[src/rtl/tx_fifo_if.sv]
// Handshake bundle between the byte writer (master) and the TX FIFO (slave).
// Error-flag signals exist only when TX_FIFO_ERR_FLAGS_EN is defined.
interface tx_fifo_if #(
    parameter int DATA_WIDTH = 8,
    parameter int ADDR_WIDTH = 4
);
    logic                  TxFfWrEn;
    logic [DATA_WIDTH-1:0] TxFfWrData;
    logic                  TxFfFull;
    logic                  TxFfRdEn;
    logic [DATA_WIDTH-1:0] TxFfRdData;
    logic                  TxFfEmpty;
    logic [ADDR_WIDTH:0]   TxFfCount;
`ifdef TX_FIFO_ERR_FLAGS_EN
    logic                  TxFfErrClr;
    logic                  TxFfOvf;
    logic                  TxFfUdf;

    modport master (
        output TxFfWrEn, TxFfWrData, TxFfRdEn, TxFfErrClr,
        input  TxFfFull, TxFfRdData, TxFfEmpty, TxFfCount, TxFfOvf, TxFfUdf
    );
    modport slave (
        input  TxFfWrEn, TxFfWrData, TxFfRdEn, TxFfErrClr,
        output TxFfFull, TxFfRdData, TxFfEmpty, TxFfCount, TxFfOvf, TxFfUdf
    );
`else
    modport master (
        output TxFfWrEn, TxFfWrData, TxFfRdEn,
        input  TxFfFull, TxFfRdData, TxFfEmpty, TxFfCount
    );
    modport slave (
        input  TxFfWrEn, TxFfWrData, TxFfRdEn,
        output TxFfFull, TxFfRdData, TxFfEmpty, TxFfCount
    );
`endif
endinterface

[src/rtl/tx_fifo.sv]
// Single-clock byte FIFO feeding TxUART; optional sticky ovf/udf flags via TX_FIFO_ERR_FLAGS_EN.
// Latency: registered read data, visible the cycle after an accepted read; no fall-through.
// Backpressure: Full blocks writes (dropped), Empty blocks reads (RdData holds).
module tx_fifo #(
    parameter int DATA_WIDTH = 8,
    parameter int ADDR_WIDTH = 4
) (
    input logic     Clk,
    input logic     RstB,
    tx_fifo_if.slave ffIf
);
    localparam int                  DEPTH   = 1 << ADDR_WIDTH;
    localparam logic [ADDR_WIDTH:0] PTR_ONE = (ADDR_WIDTH+1)'(1);

    logic [DATA_WIDTH-1:0] mem [DEPTH];

    logic [ADDR_WIDTH:0]   wrPtr;
    logic [ADDR_WIDTH:0]   rdPtr;
    logic [ADDR_WIDTH:0]   wrPtrNxt;
    logic [ADDR_WIDTH:0]   rdPtrNxt;
    logic [ADDR_WIDTH:0]   count;
    logic [ADDR_WIDTH:0]   countNxt;
    logic                  full;
    logic                  empty;
    logic                  fullNxt;
    logic                  emptyNxt;
    logic [DATA_WIDTH-1:0] rdData;
    logic                  wrAccept;
    logic                  rdAccept;

    // Flags are registered, so acceptance always looks at last cycle's occupancy;
    // this is what makes write-on-empty and read-on-full resolve without fall-through.
    assign wrAccept = ffIf.TxFfWrEn && !full;
    assign rdAccept = ffIf.TxFfRdEn && !empty;

    always_comb begin
        wrPtrNxt = wrPtr;
        rdPtrNxt = rdPtr;
        countNxt = count;
        if (wrAccept) wrPtrNxt = wrPtr + PTR_ONE;
        if (rdAccept) rdPtrNxt = rdPtr + PTR_ONE;
        case ({wrAccept, rdAccept})
            2'b10:   countNxt = count + PTR_ONE;
            2'b01:   countNxt = count - PTR_ONE;
            default: countNxt = count;
        endcase
        emptyNxt = (wrPtrNxt == rdPtrNxt);
        fullNxt  = (wrPtrNxt[ADDR_WIDTH-1:0] == rdPtrNxt[ADDR_WIDTH-1:0]) &&
                   (wrPtrNxt[ADDR_WIDTH] != rdPtrNxt[ADDR_WIDTH]);
    end

    always_ff @(posedge Clk) begin
        if (RstB) begin
            wrPtr  <= '0;
            rdPtr  <= '0;
            count  <= '0;
            empty  <= 1'b1;
            full   <= 1'b0;
            rdData <= '0;
        end else begin
            wrPtr <= wrPtrNxt;
            rdPtr <= rdPtrNxt;
            count <= countNxt;
            empty <= emptyNxt;
            full  <= fullNxt;
            if (rdAccept) rdData <= mem[rdPtr[ADDR_WIDTH-1:0]];
        end
    end

    // Storage is deliberately not reset; pointer reset alone discards contents.
    always_ff @(posedge Clk) begin
        if (wrAccept && !RstB) mem[wrPtr[ADDR_WIDTH-1:0]] <= ffIf.TxFfWrData;
    end

    assign ffIf.TxFfFull   = full;
    assign ffIf.TxFfEmpty  = empty;
    assign ffIf.TxFfCount  = count;
    assign ffIf.TxFfRdData = rdData;

`ifdef TX_FIFO_ERR_FLAGS_EN
    logic ovf;
    logic udf;

    // Clear wins over a same-cycle set.
    always_ff @(posedge Clk) begin
        if (RstB || ffIf.TxFfErrClr) begin
            ovf <= 1'b0;
            udf <= 1'b0;
        end else begin
            if (ffIf.TxFfWrEn && full)  ovf <= 1'b1;
            if (ffIf.TxFfRdEn && empty) udf <= 1'b1;
        end
    end

    assign ffIf.TxFfOvf = ovf;
    assign ffIf.TxFfUdf = udf;
`endif
endmodule
[src/flat_wrapper.sv]
// flat-port wrapper written by rule: the top's interface ports become plain ports
module tx_fifo_flat 
#(
    parameter int DATA_WIDTH = 8,
    parameter int ADDR_WIDTH = 4
)
  (Clk, RstB, ffIf_TxFfWrEn, ffIf_TxFfWrData, ffIf_TxFfRdEn, ffIf_TxFfFull, ffIf_TxFfRdData, ffIf_TxFfEmpty, ffIf_TxFfCount);
  tx_fifo_if #(.DATA_WIDTH(DATA_WIDTH), .ADDR_WIDTH(ADDR_WIDTH)) ffIf_i ();
  input logic Clk;
  input logic RstB;
  input wire logic [$bits(ffIf_i.TxFfWrEn)-1:0] ffIf_TxFfWrEn;
  input wire logic [$bits(ffIf_i.TxFfWrData)-1:0] ffIf_TxFfWrData;
  input wire logic [$bits(ffIf_i.TxFfRdEn)-1:0] ffIf_TxFfRdEn;
  output wire logic [$bits(ffIf_i.TxFfFull)-1:0] ffIf_TxFfFull;
  output wire logic [$bits(ffIf_i.TxFfRdData)-1:0] ffIf_TxFfRdData;
  output wire logic [$bits(ffIf_i.TxFfEmpty)-1:0] ffIf_TxFfEmpty;
  output wire logic [$bits(ffIf_i.TxFfCount)-1:0] ffIf_TxFfCount;
  assign ffIf_i.TxFfWrEn = ffIf_TxFfWrEn;
  assign ffIf_i.TxFfWrData = ffIf_TxFfWrData;
  assign ffIf_i.TxFfRdEn = ffIf_TxFfRdEn;
  assign ffIf_TxFfFull = ffIf_i.TxFfFull;
  assign ffIf_TxFfRdData = ffIf_i.TxFfRdData;
  assign ffIf_TxFfEmpty = ffIf_i.TxFfEmpty;
  assign ffIf_TxFfCount = ffIf_i.TxFfCount;
  tx_fifo #(.DATA_WIDTH(DATA_WIDTH), .ADDR_WIDTH(ADDR_WIDTH)) u_core (.Clk(Clk), .RstB(RstB), .ffIf(ffIf_i));
endmodule
[config.mk]
export PLATFORM = asap7
export DESIGN_NAME = tx_fifo_flat
export DESIGN_NICKNAME = d
export VERILOG_FILES = /design/src/rtl/tx_fifo_if.sv /design/src/rtl/tx_fifo.sv /design/src/flat_wrapper.sv
export SDC_FILE = /design/constraint.sdc
export NUM_CORES = 1
export LEC_CHECK = 0
export BUFFER_PORTS_ARGS = -buffer_cell BUFx2_ASAP7_75t_R
export CORE_ASPECT_RATIO = 0.5
export CORE_MARGIN = 1.2
export CORE_UTILIZATION = 40
export CORNER = BC
export CTS_CLUSTER_SIZE = 28
export DETAILED_ROUTE_END_ITERATION = 16
export PLACE_DENSITY_LB_ADDON = 0.05
export RECOVER_POWER = 100
export SYNTH_ARGS = -nofsm -noshare
export SYNTH_HDL_FRONTEND = slang
export SYNTH_SLANG_ARGS = --single-unit
[constraint.sdc]
# times in ps, capacitances in fF
create_clock -name Clk -period 284 [get_ports Clk]
set_input_delay 14.2 -clock Clk [delete_from_list [all_inputs] [get_ports Clk]]
set_output_delay 14.2 -clock Clk [all_outputs]
set_load 0.5 [all_outputs]
==> flow_metrics.py, run 1 <==
metrics = {
    "global_routing": {
        "grt_pass1_wl_mm": 3.618,
        "first_global_vias": 6145,
        "grt_usage_pct": 8.498,
        "grt_overflow": 0,
        "grt_max_degree": 40,
    },
    "place": {
        "port_buffers": 26,
        "place_congestion": 0.5679,
        "hpwl_mm": 1.610,
    },
    "setup_path": {
        "reg2reg_depth": 6,
        "worstReg2RegEnd": "u_core.ffIf.TxFfRdData[1]",
        "reg2reg_from": "u_core.rdPtr[1]",
        "worstPathCellList": "BUFx2 > NAND2x1 > OA211x2 > OA33x2 > AO21x1 > OA211x2",
        "crit_top_cell": "OA211x2",
        "cp.arrival_ps": 299,
        "startpoint": "u_core.rdPtr[1]",
        "path_delay_family": "compound AO/OA/AOI/OAI gates",
        "cp_max_fo": 27,
        "crit_type": "register to register",
        "cp-endpoint": "u_core.ffIf.TxFfRdData[1]",
        "crit_path_end_kind": "register",
        "cp-start-kind": "register",
        "cp_data_required_time_ps": 338,
        "path_buf_inv": 1,
        "crit_path_top_delay_cell": "DFFHQNx3",
        "critPathMaxStageDelay_ps": 79,
        "path_depth": 6,
        "reg2reg_slack_ps": 39,
    },
    "sta": {
        "worst_pin_slew_ps": 125.3,
        "setup_violations": 0,
        "hold_viol": 0,
        "relSlewSlack_pct": 60.85,
        "maxSlewViolCount": 0,
        "fmax_ghz": 4.081,
        "min_period_over_period_pct": 86.27,
        "final.min_clock_period_ps": 245.0,
        "setup_tns_ps": 0,
        "fin_skew_ps": 6.927,
        "grt_setup_unrepaired": "no",
    },
    "die": {
        "dieArea_um2": 354.5,
        "row_count": 42,
        "coreArea_um2": 260.9,
        "die_y_um": 13.93,
        "die_w_um": 25.45,
        "initial_core_util_pct": 40.74,
        "io_pins": 27,
    },
    "logic_synthesis": {
        "synth_top_area_cell": "DFFHQNx1",
        "ys.flop_type": "DFFHQNx1",
        "synthCells": 820,
        "netlist_top_cells_area": "DFFHQNx1 (42%), NAND2x1 (12%), OA211x2 (8.1%)",
        "synth_area_per_cell_um2": 0.1296,
        "syn-cell-area_um2": 106.3,
        "synth_top_area_share_pct": 41.98,
        "synth.distinct_cells": 36,
        "ys_seq_area_share_pct": 41.98,
        "yosysWarnings": 1,
        "syn-num-nets": 834,
        "ys_ff_latch": 153,
        "ys_async_sr_fraction_pct": 0,
    },
    "cts": {
        "clockBufferDepth": 2,
        "htreeDepth": 4,
        "clockRootBuffer": "BUFx8",
        "cts_buffers": 17,
        "cts_tree": "built",
        "path_clk_slew_ps": 10,
        "cts_setup_buffers": 0,
        "clkLatencyLatePin_ps": 62,
        "clkSinkCount": 153,
    },
    "cells_and_area": {
        "final_common_cell": "DFFHQNx1",
        "final_util_pct": 44.42,
        "mostFrequentLayoutCells": "DFFHQNx1 (152), NAND2x1 (143), INVx1 (92)",
        "syn2layout_area_growth_pct": 9.012,
        "antenna_cells": 0,
        "drive_gt1_share_pct": 35.28,
        "fin_nets": 857,
    },
    "drt": {
        "dr_total_vias": 7333,
        "drc": 0,
        "wl_per_cell_um": 2.611,
        "first_iter_violations": 180,
        "routed_via_density": 7.801,
        "wl_mm": 2.454,
        "dr.pass1.iters": 4,
        "drtAntennaViolNets": 0,
    },
    "run": {
        "maxCapViolCount": 0,
    },
    "power": {
        "irDropWorstVdd_v": 0.006916,
        "power_per_cell_area_nw_per_um2": 21940,
        "p_leak_nw": 80.07,
    },
    "run_status": {
        "status": "complete, no violations",
    },
    "min_path": {
        "hold_path_class": "primary input to register",
    },
}
area by class of cell:
cell class                 instances  area, µm²
clock buffer                      30      7.363
clock inverter                     2     0.1750
fill                            1315      145.0
inverter                          93      4.082
multi-input combinational        512      51.89
sequential                       153      44.64
tap                               84      2.449
timing repair buffer              66      5.263
sequential cells by signal, indices dropped and copies added, names as in the netlist:
signal / flops
u_core.ffIf.TxFfEmpty: 1
u_core.mem: 128
u_core.ffIf.TxFfFull: 1
u_core.wrPtr: 5
u_core.rdPtr: 5
u_core.ffIf.TxFfRdData: 8
u_core.ffIf.TxFfCount: 5
how the worst min path moves through the flow:
stage,end,depth (start not counted),slack (ps),from
after floorplan,u_core.mem[12][0],1,18,ffIf_TxFfWrData[0]
after global placement,u_core.ffIf.TxFfCount[4],2,36,RstB
after detailed placement,u_core.ffIf.TxFfCount[4],2,36,RstB
after CTS,u_core.mem[1][2],3,0.4,ffIf_TxFfWrData[2]
after global routing,u_core.mem[15][7],3,1,ffIf_TxFfWrData[7]
final,u_core.mem[15][7],3,2,ffIf_TxFfWrData[7]
worst register-to-register path: cells and delay by family (launching register included):
family                 cells  stage delay, ps
DFF                        1              79
and+or+nand+nor            1              12
buffers and inverters      1              47
AOI/OAI and AO/OA          4             103
synthesized netlist by cell type, drive strengths merged (6+ instances only):
cell type	count
DFFHQN	153
NAND2	143
INV	93
AO21	74
OA211	74
OA21	73
BUF	62
AND3	37
NOR2	35
OA33	16
AND2	14
XNOR2	11
OR4	6
routing by layer:
metal | part of all wire [%] | vias up | global-route usage (%) | routed length [µm]
M2 | 51 | 4081 | 23.99 | 1248
M1 | - | 2810 | - | -
M5 | 1.4 | 0 | 1.784 | 35
M6 | 0 | 0 | 0 | 0
M3 | 39 | 404 | 13.29 | 949
M7 | 0 | - | 0 | 0
M4 | 9.0 | 38 | 2.914 | 221
cells by family after synthesis:
family / Yosys count / synth area share (%)
XOR/XNOR: 14 / 2.112
adder cells (fa/ha/maj): 2 / 0.3841
flip-flops: 153 / 41.98
buffers and inverters: 155 / 8.875
AO/OA/AOI/OAI: 249 / 25.61
AND/OR/NAND/NOR: 247 / 21.04
power breakdown:
part           internal [mW]  total, mW  switching, mW
clock                  0.721       1.09          0.365
combinational          0.258      0.456          0.198
sequential             0.946       1.00         0.0532
per-stage QoR:
stage | total power [mW] | instances | setup WS [ps] | hold WS (ps) | cell area, µm²
2_1_floorplan | 1.404 | 820 | 55.95 | 17.78 | 106.3
3_3_place_gp | 1.478 | 891 | 50.26 | 36.00 | 107.7
3_5_place_dp | 1.475 | 891 | 49.77 | 35.88 | 107.7
4_1_cts | 2.558 | 940 | 51.42 | 0.3703 | 116.5
5_1_grt | 2.604 | 940 | 33.76 | 1.404 | 115.9
6_report | 2.542 | 940 | 38.99 | 1.739 | 115.9
repair_timing:
action                                  CTS  global route
hold endpoints to repair                121             0
resized for setup                         0             0
endpoints found under the setup margin    0             0
hold buffers                             17             0
(Power assumes the default switching activity.)
==> inputs of run 2 (changes only) <==
- ABC_AREA: unset -> 1
- clock period: 284 -> 267 ps (I/O delays scaled with it)
==> run 2 against run 1 <==
Effect of this change: clock skew decreased by 0.11 ps; sequential cell count is the same; count of clock-buffer cells in the layout fell by 4; first-iteration DRC count decreased by 42%; power rose by 6.1%; sequential power rose by 7%.
==> flow_metrics.py, run 2 <==
metrics = {
    "sta": {
        "maxSlewViolCount": 0,
        "fin_hold_ws_ps": 3.461,
        "setup_tns_ps": 0,
        "relSlewSlack_pct": 48.60,
        "worst_pin_slew_ps": 164.5,
        "final.min_clock_period_ps": 248.4,
        "hold_viol": 0,
        "min_period_over_period_pct": 93.04,
        "grt_setup_unrepaired": "no",
        "fmax_ghz": 4.026,
        "setup_violations": 0,
        "fin_skew_ps": 6.814,
    },
    "cells_and_area": {
        "antenna_cells": 0,
        "final_util_pct": 44.80,
        "fin_nets": 886,
        "layout.cells.non_filler": 969,
        "largest_reg_flops": 128,
        "syn2layout_area_growth_pct": 8.853,
        "mostFrequentLayoutCells": "DFFHQNx1 (153), AO21x1 (112), OA21x2 (103)",
        "final_common_cell": "DFFHQNx1",
        "postLayoutCellArea_um2": 118.0,
        "drive_gt1_share_pct": 25.20,
    },
    "drt": {
        "dr.pass1.iters": 3,
        "routed_via_density": 7.196,
        "drtAntennaViolNets": 0,
        "dr_total_vias": 6973,
        "first_iter_violations": 105,
        "wl_per_cell_um": 2.470,
        "drc": 0,
        "wl_mm": 2.393,
    },
    "logic_synthesis": {
        "synth_area_per_cell_um2": 0.1287,
        "ys.flop_type": "DFFHQNx1",
        "ys_ff_latch": 153,
        "syn-cell-area_um2": 108.4,
        "yosysWarnings": 1,
        "synthCells": 842,
        "synth.distinct_cells": 32,
        "synth.most_common_cell": "DFFHQNx1",
        "syn-num-nets": 856,
        "synth_top_area_share_pct": 41.17,
        "synthTopCellsByCount": "DFFHQNx1 (153), AO21x1 (112), OA21x2 (103), INVx1 (100), NAND2x1 (91)",
        "synth_top_area_cell": "DFFHQNx1",
        "ys_async_sr_fraction_pct": 0,
        "netlist_top_cells_area": "DFFHQNx1 (41%), OA21x2 (9.7%), AO21x1 (9.0%)",
        "ys_seq_area_share_pct": 41.17,
    },
    "die": {
        "io_pins": 27,
        "die_w_um": 25.68,
        "initial_core_util_pct": 41.15,
        "dieArea_um2": 360.4,
        "die_y_um": 14.04,
        "row_count": 42,
        "coreArea_um2": 263.3,
    },
    "run_status": {
        "status": "complete, no violations",
    },
    "power": {
        "pwr-share-comb_pct": 15.9,
        "pwr-share-seq_pct": 39.7,
        "irDropWorstVdd_v": 0.007300,
        "p_sw_mw": 0.6875,
        "pwr-share-clk_pct": 44.4,
        "swShare_pct": 25.49,
        "p_int_mw": 2.009,
        "power_per_cell_area_nw_per_um2": 22860,
        "p_leak_nw": 78.96,
    },
    "cts": {
        "cts_resized": 0,
        "cts_tree": "built",
        "cts_setup_buffers": 0,
        "htreeDepth": 4,
        "path_clk_slew_ps": 10,
        "cts_hold_buf": 24,
        "clkSinkCount": 153,
        "cts_buffers": 17,
        "clockRootBuffer": "BUFx8",
        "clockBufferDepth": 2,
        "clkLatencyLatePin_ps": 62,
    },
    "place": {
        "hpwl_mm": 1.581,
        "port_buffers": 26,
        "placed_area_um2": 109.4,
        "dpl.cell_count": 913,
        "place_congestion": 0.5562,
    },
    "global_routing": {
        "grt_pass1_wl_mm": 3.606,
        "grt_max_degree": 33,
        "grt_overflow": 0,
        "grt_usage_pct": 8.318,
        "first_global_vias": 6212,
    },
    "setup_path": {
        "critPathMaxStageDelay_ps": 48,
        "cp.arrival_ps": 298,
        "startpoint": "u_core.ffIf.TxFfEmpty",
        "crit_path_end_kind": "register",
        "worstPathCellList": "NAND2x2 > BUFx2 > INVx1 > NAND3x1 > XOR2x1 > XOR2x1 > NAND2x1 > AOI21x1",
        "cp_data_required_time_ps": 317,
        "crit_path_top_delay_cell": "DFFHQNx1",
        "reg2reg_from": "u_core.ffIf.TxFfEmpty",
        "cp_max_fo": 23,
        "crit_type": "register to register",
        "crit_top_cell": "XOR2x1",
        "cp-start-kind": "register",
    },
    "min_path": {
        "hold_path_class": "primary input to register",
        "worstHoldStart": "ffIf_TxFfWrEn",
    },
    "run": {
        "maxCapViolCount": 0,
    },
}
## run 2: logic make-up after synthesis
| kind of cell | count (synthesis) | synth area share [%] |
|---|---|---|
| flip-flops | 153 | 41.17 |
| buffers and inverters | 155 | 8.383 |
| AO/OA/AOI/OAI | 306 | 29.08 |
| adder cells (fa/ha/maj) | 2 | 0.3767 |
| XOR/XNOR | 13 | 1.964 |
| AND/OR/NAND/NOR | 213 | 19.03 |
## run 2: cell type report
cell class                 count  area [µm²]
fill                        1396       145.4
sequential                   153       44.61
inverter                     106       4.797
clock buffer                  26       7.261
tap                           84       2.449
timing repair buffer          60       4.534
clock inverter                 6      0.5249
multi-input combinational    534       53.77
## run 2: through the flow
step | worst slack, ps | power, mW
floorplan | 19.95 | 1.469
global placement | 21.97 | 1.526
detailed placement | 17.50 | 1.526
CTS | 18.41 | 2.719
global route | 9.206 | 2.767
finish | 18.59 | 2.697
## run 2: worst paths after layout
kind / end / cells after the start / slack [ps]
setup / recovery: u_core.ffIf.TxFfEmpty / 8 / 19
hold / removal: u_core.wrPtr[1] / 5 / 3
setup reg to reg: u_core.ffIf.TxFfEmpty / 8 / 19
hold reg to reg: u_core.ffIf.TxFfCount[1] / 1 / 36
## run 2: power groups by stage
stage | clock [mW] | sequential (mW) | combinational, mW
global route | 1.24 | 1.08 | 0.455
floorplan | 0 | 1.09 | 0.382
CTS | 1.21 | 1.07 | 0.438
finish | 1.20 | 1.07 | 0.429
global placement | 0 | 1.10 | 0.428
detailed placement | 0 | 1.10 | 0.427
## run 2: critical path: cells and delay by family, from the launching register on
family          cells  cell delay (ps)
buf+inv             2               68
xor+xnor            2               48
compound gates      1                9
simple gates        3               59
flops               1               48
## run 2: routing by layer
metal	GRT usage (%)	vias up	routed length, µm
M3	15.51	232	1081
M7	0	-	0
M4	2.134	49	125
M1	-	2786	-
M5	2.177	0	51
M6	0	0	0
M2	20.70	3906	1135
==> inputs of run 3 (changes only) <==
- PLACE_DENSITY_LB_ADDON: 0.05 -> unset
- SKIP_LAST_GASP: unset -> 1
==> run 3 against run 2 <==
Effect of this change: global-route usage is 0.39 points lower; largest power group unchanged; sequential cell count stayed put; largest cell class unchanged; combinational power hardly changed.
==> flow_metrics.py, run 3 (synthesis gave the netlist of run 2 again) <==
metrics = {
    "setup_path": {
        "cp_max_fo": 21,
        "path_buf_inv": 0,
        "reg2reg_depth": 6,
        "startpoint": "u_core.rdPtr[0]",
        "cp-start-kind": "register",
        "worstPathCellList": "NOR2x2 > NAND3x1 > XOR2x1 > XOR2x1 > NAND2x1 > AOI21x1",
        "cp_data_required_time_ps": 314,
        "reg2reg_from": "u_core.rdPtr[0]",
        "path_depth": 6,
        "crit_path_end_kind": "register",
        "path_delay_family": "simple AND/OR/NAND/NOR gates",
        "crit_type": "register to register",
        "crit_path_top_delay_cell": "DFFHQNx1",
        "worstReg2RegEnd": "u_core.ffIf.TxFfEmpty",
        "crit_top_cell": "XOR2x1",
        "cp-endpoint": "u_core.ffIf.TxFfEmpty",
        "critPathMaxStageDelay_ps": 67,
        "cp.arrival_ps": 299,
        "reg2reg_slack_ps": 15,
    },
    "drt": {
        "dr.pass1.iters": 3,
        "first_iter_violations": 166,
        "routed_via_density": 7.237,
        "wl_mm": 2.285,
        "drtAntennaViolNets": 0,
        "dr_total_vias": 7013,
        "drc": 0,
        "wl_per_cell_um": 2.358,
    },
    "run": {
        "maxCapViolCount": 0,
    },
    "global_routing": {
        "first_global_vias": 6361,
        "grt_max_degree": 33,
        "grt_usage_pct": 7.932,
        "grt_pass1_wl_mm": 3.526,
        "grt_overflow": 0,
    },
    "cells_and_area": {
        "syn2layout_area_growth_pct": 8.718,
        "drive_gt1_share_pct": 25.20,
        "final_common_cell": "DFFHQNx1",
        "fin_nets": 886,
        "postLayoutCellArea_um2": 117.8,
        "antenna_cells": 0,
        "largest_reg_flops": 128,
        "mostFrequentLayoutCells": "DFFHQNx1 (153), AO21x1 (112), OA21x2 (103)",
    },
    "sta": {
        "fmax_ghz": 3.971,
        "maxSlewViolCount": 0,
        "worst_pin_slew_ps": 151.7,
        "relSlewSlack_pct": 52.60,
        "setup_tns_ps": 0,
        "hold_viol": 0,
        "setup_violations": 0,
        "fin_skew_ps": 5.366,
        "final.min_clock_period_ps": 251.8,
        "min_period_over_period_pct": 94.32,
        "grt_setup_unrepaired": "no",
    },
    "die": {
        "initial_core_util_pct": 41.15,
        "die_w_um": 25.68,
        "io_pins": 27,
        "die_y_um": 14.04,
        "row_count": 42,
        "coreArea_um2": 263.3,
        "dieArea_um2": 360.4,
    },
    "place": {
        "port_buffers": 26,
        "placed_area_um2": 109.4,
        "place_congestion": 0.5595,
        "hpwl_mm": 1.510,
    },
    "power": {
        "irDropWorstVdd_v": 0.009973,
        "power_per_cell_area_nw_per_um2": 22100,
        "p_leak_nw": 78.31,
    },
    "cts": {
        "clkLatencyLatePin_ps": 60,
        "cts_setup_buffers": 0,
        "cts_tree": "built",
        "clkSinkCount": 153,
        "clockRootBuffer": "BUFx8",
        "cts_buffers": 17,
        "path_clk_slew_ps": 10,
        "clockBufferDepth": 2,
        "htreeDepth": 4,
    },
    "min_path": {
        "hold_path_class": "primary input to register",
    },
    "run_status": {
        "status": "complete, no violations",
    },
}
-- run 3: cell count changes in the layout (fill, tap and decap cells not counted), sizes merged --
cell / before / now
BUF: 86 / 82
INV: 112 / 114
CKINVDC: 0 / 2
-- run 3: worst min-delay path by stage --
| stage | slack, ps | to | cells after the start | from |
|---|---|---|---|---|
| 2_1_floorplan | 24 | u_core.wrPtr[1] | 3 | ffIf_TxFfWrEn |
| 3_3_place_gp | 36 | u_core.ffIf.TxFfCount[1] | 1 | u_core.ffIf.TxFfCount[1] |
| 3_5_place_dp | 36 | u_core.ffIf.TxFfCount[1] | 1 | u_core.ffIf.TxFfCount[1] |
| 4_1_cts | 1 | u_core.rdPtr[4] | 6 | RstB |
| 5_1_grt | 3 | u_core.rdPtr[4] | 6 | RstB |
| 6_report | 2 | u_core.wrPtr[1] | 5 | ffIf_TxFfWrEn |
-- run 3: repair_timing --
item	CTS	global route
resized for setup	0	1
endpoints found under the hold margin	82	0
hold buffers	23	0
setup endpoints to repair	0	1
-- run 3: metrics by stage --
step | worst slack, ps | std cells | utilization [%] | hold slack (ps) | power, mW
6_report | 15.16 | 969 | 44.74 | 2.410 | 2.604
3_3_place_gp | 13.99 | 914 | 41.56 | 36.01 | 1.522
3_5_place_dp | 6.142 | 914 | 41.56 | 36.46 | 1.524
5_1_grt | 7.540 | 969 | 44.74 | 2.611 | 2.668
2_1_floorplan | 19.95 | 842 | - | 24.41 | 1.469
4_1_cts | 7.243 | 969 | 45.07 | 1.024 | 2.620
-- run 3: metal layers --
layer / wire, µm / track usage, % / vias up
M1: - / - / 2788
M2: 1095 / 20.57 / 3899
M3: 993 / 14.46 / 293
M4: 161 / 2.007 / 33
M5: 34 / 1.547 / 0
M6: 0 / 0 / 0
M7: 0 / 0 / -
-- run 3: final cells by class --
type	instances	area, µm²
well taps	84	2.449
inverters	106	4.782
repair buffers	60	4.578
multi-input cells	534	53.83
clock inverters	10	1.385
fillers	1315	145.5
clock buffers	22	6.167
flip-flops and latches	153	44.61
-- run 3: power breakdown --
group	internal, mW	switching [mW]
registers	1.01	0.0578
logic	0.209	0.223
clock network	0.678	0.422
-- run 3: worst reg2reg max path: cells and delay by family, from the launching register on --
family,cells,stage delay [ps]
xor+xnor,2,49
compound gates,1,10
simple gates,3,114
flops,1,67
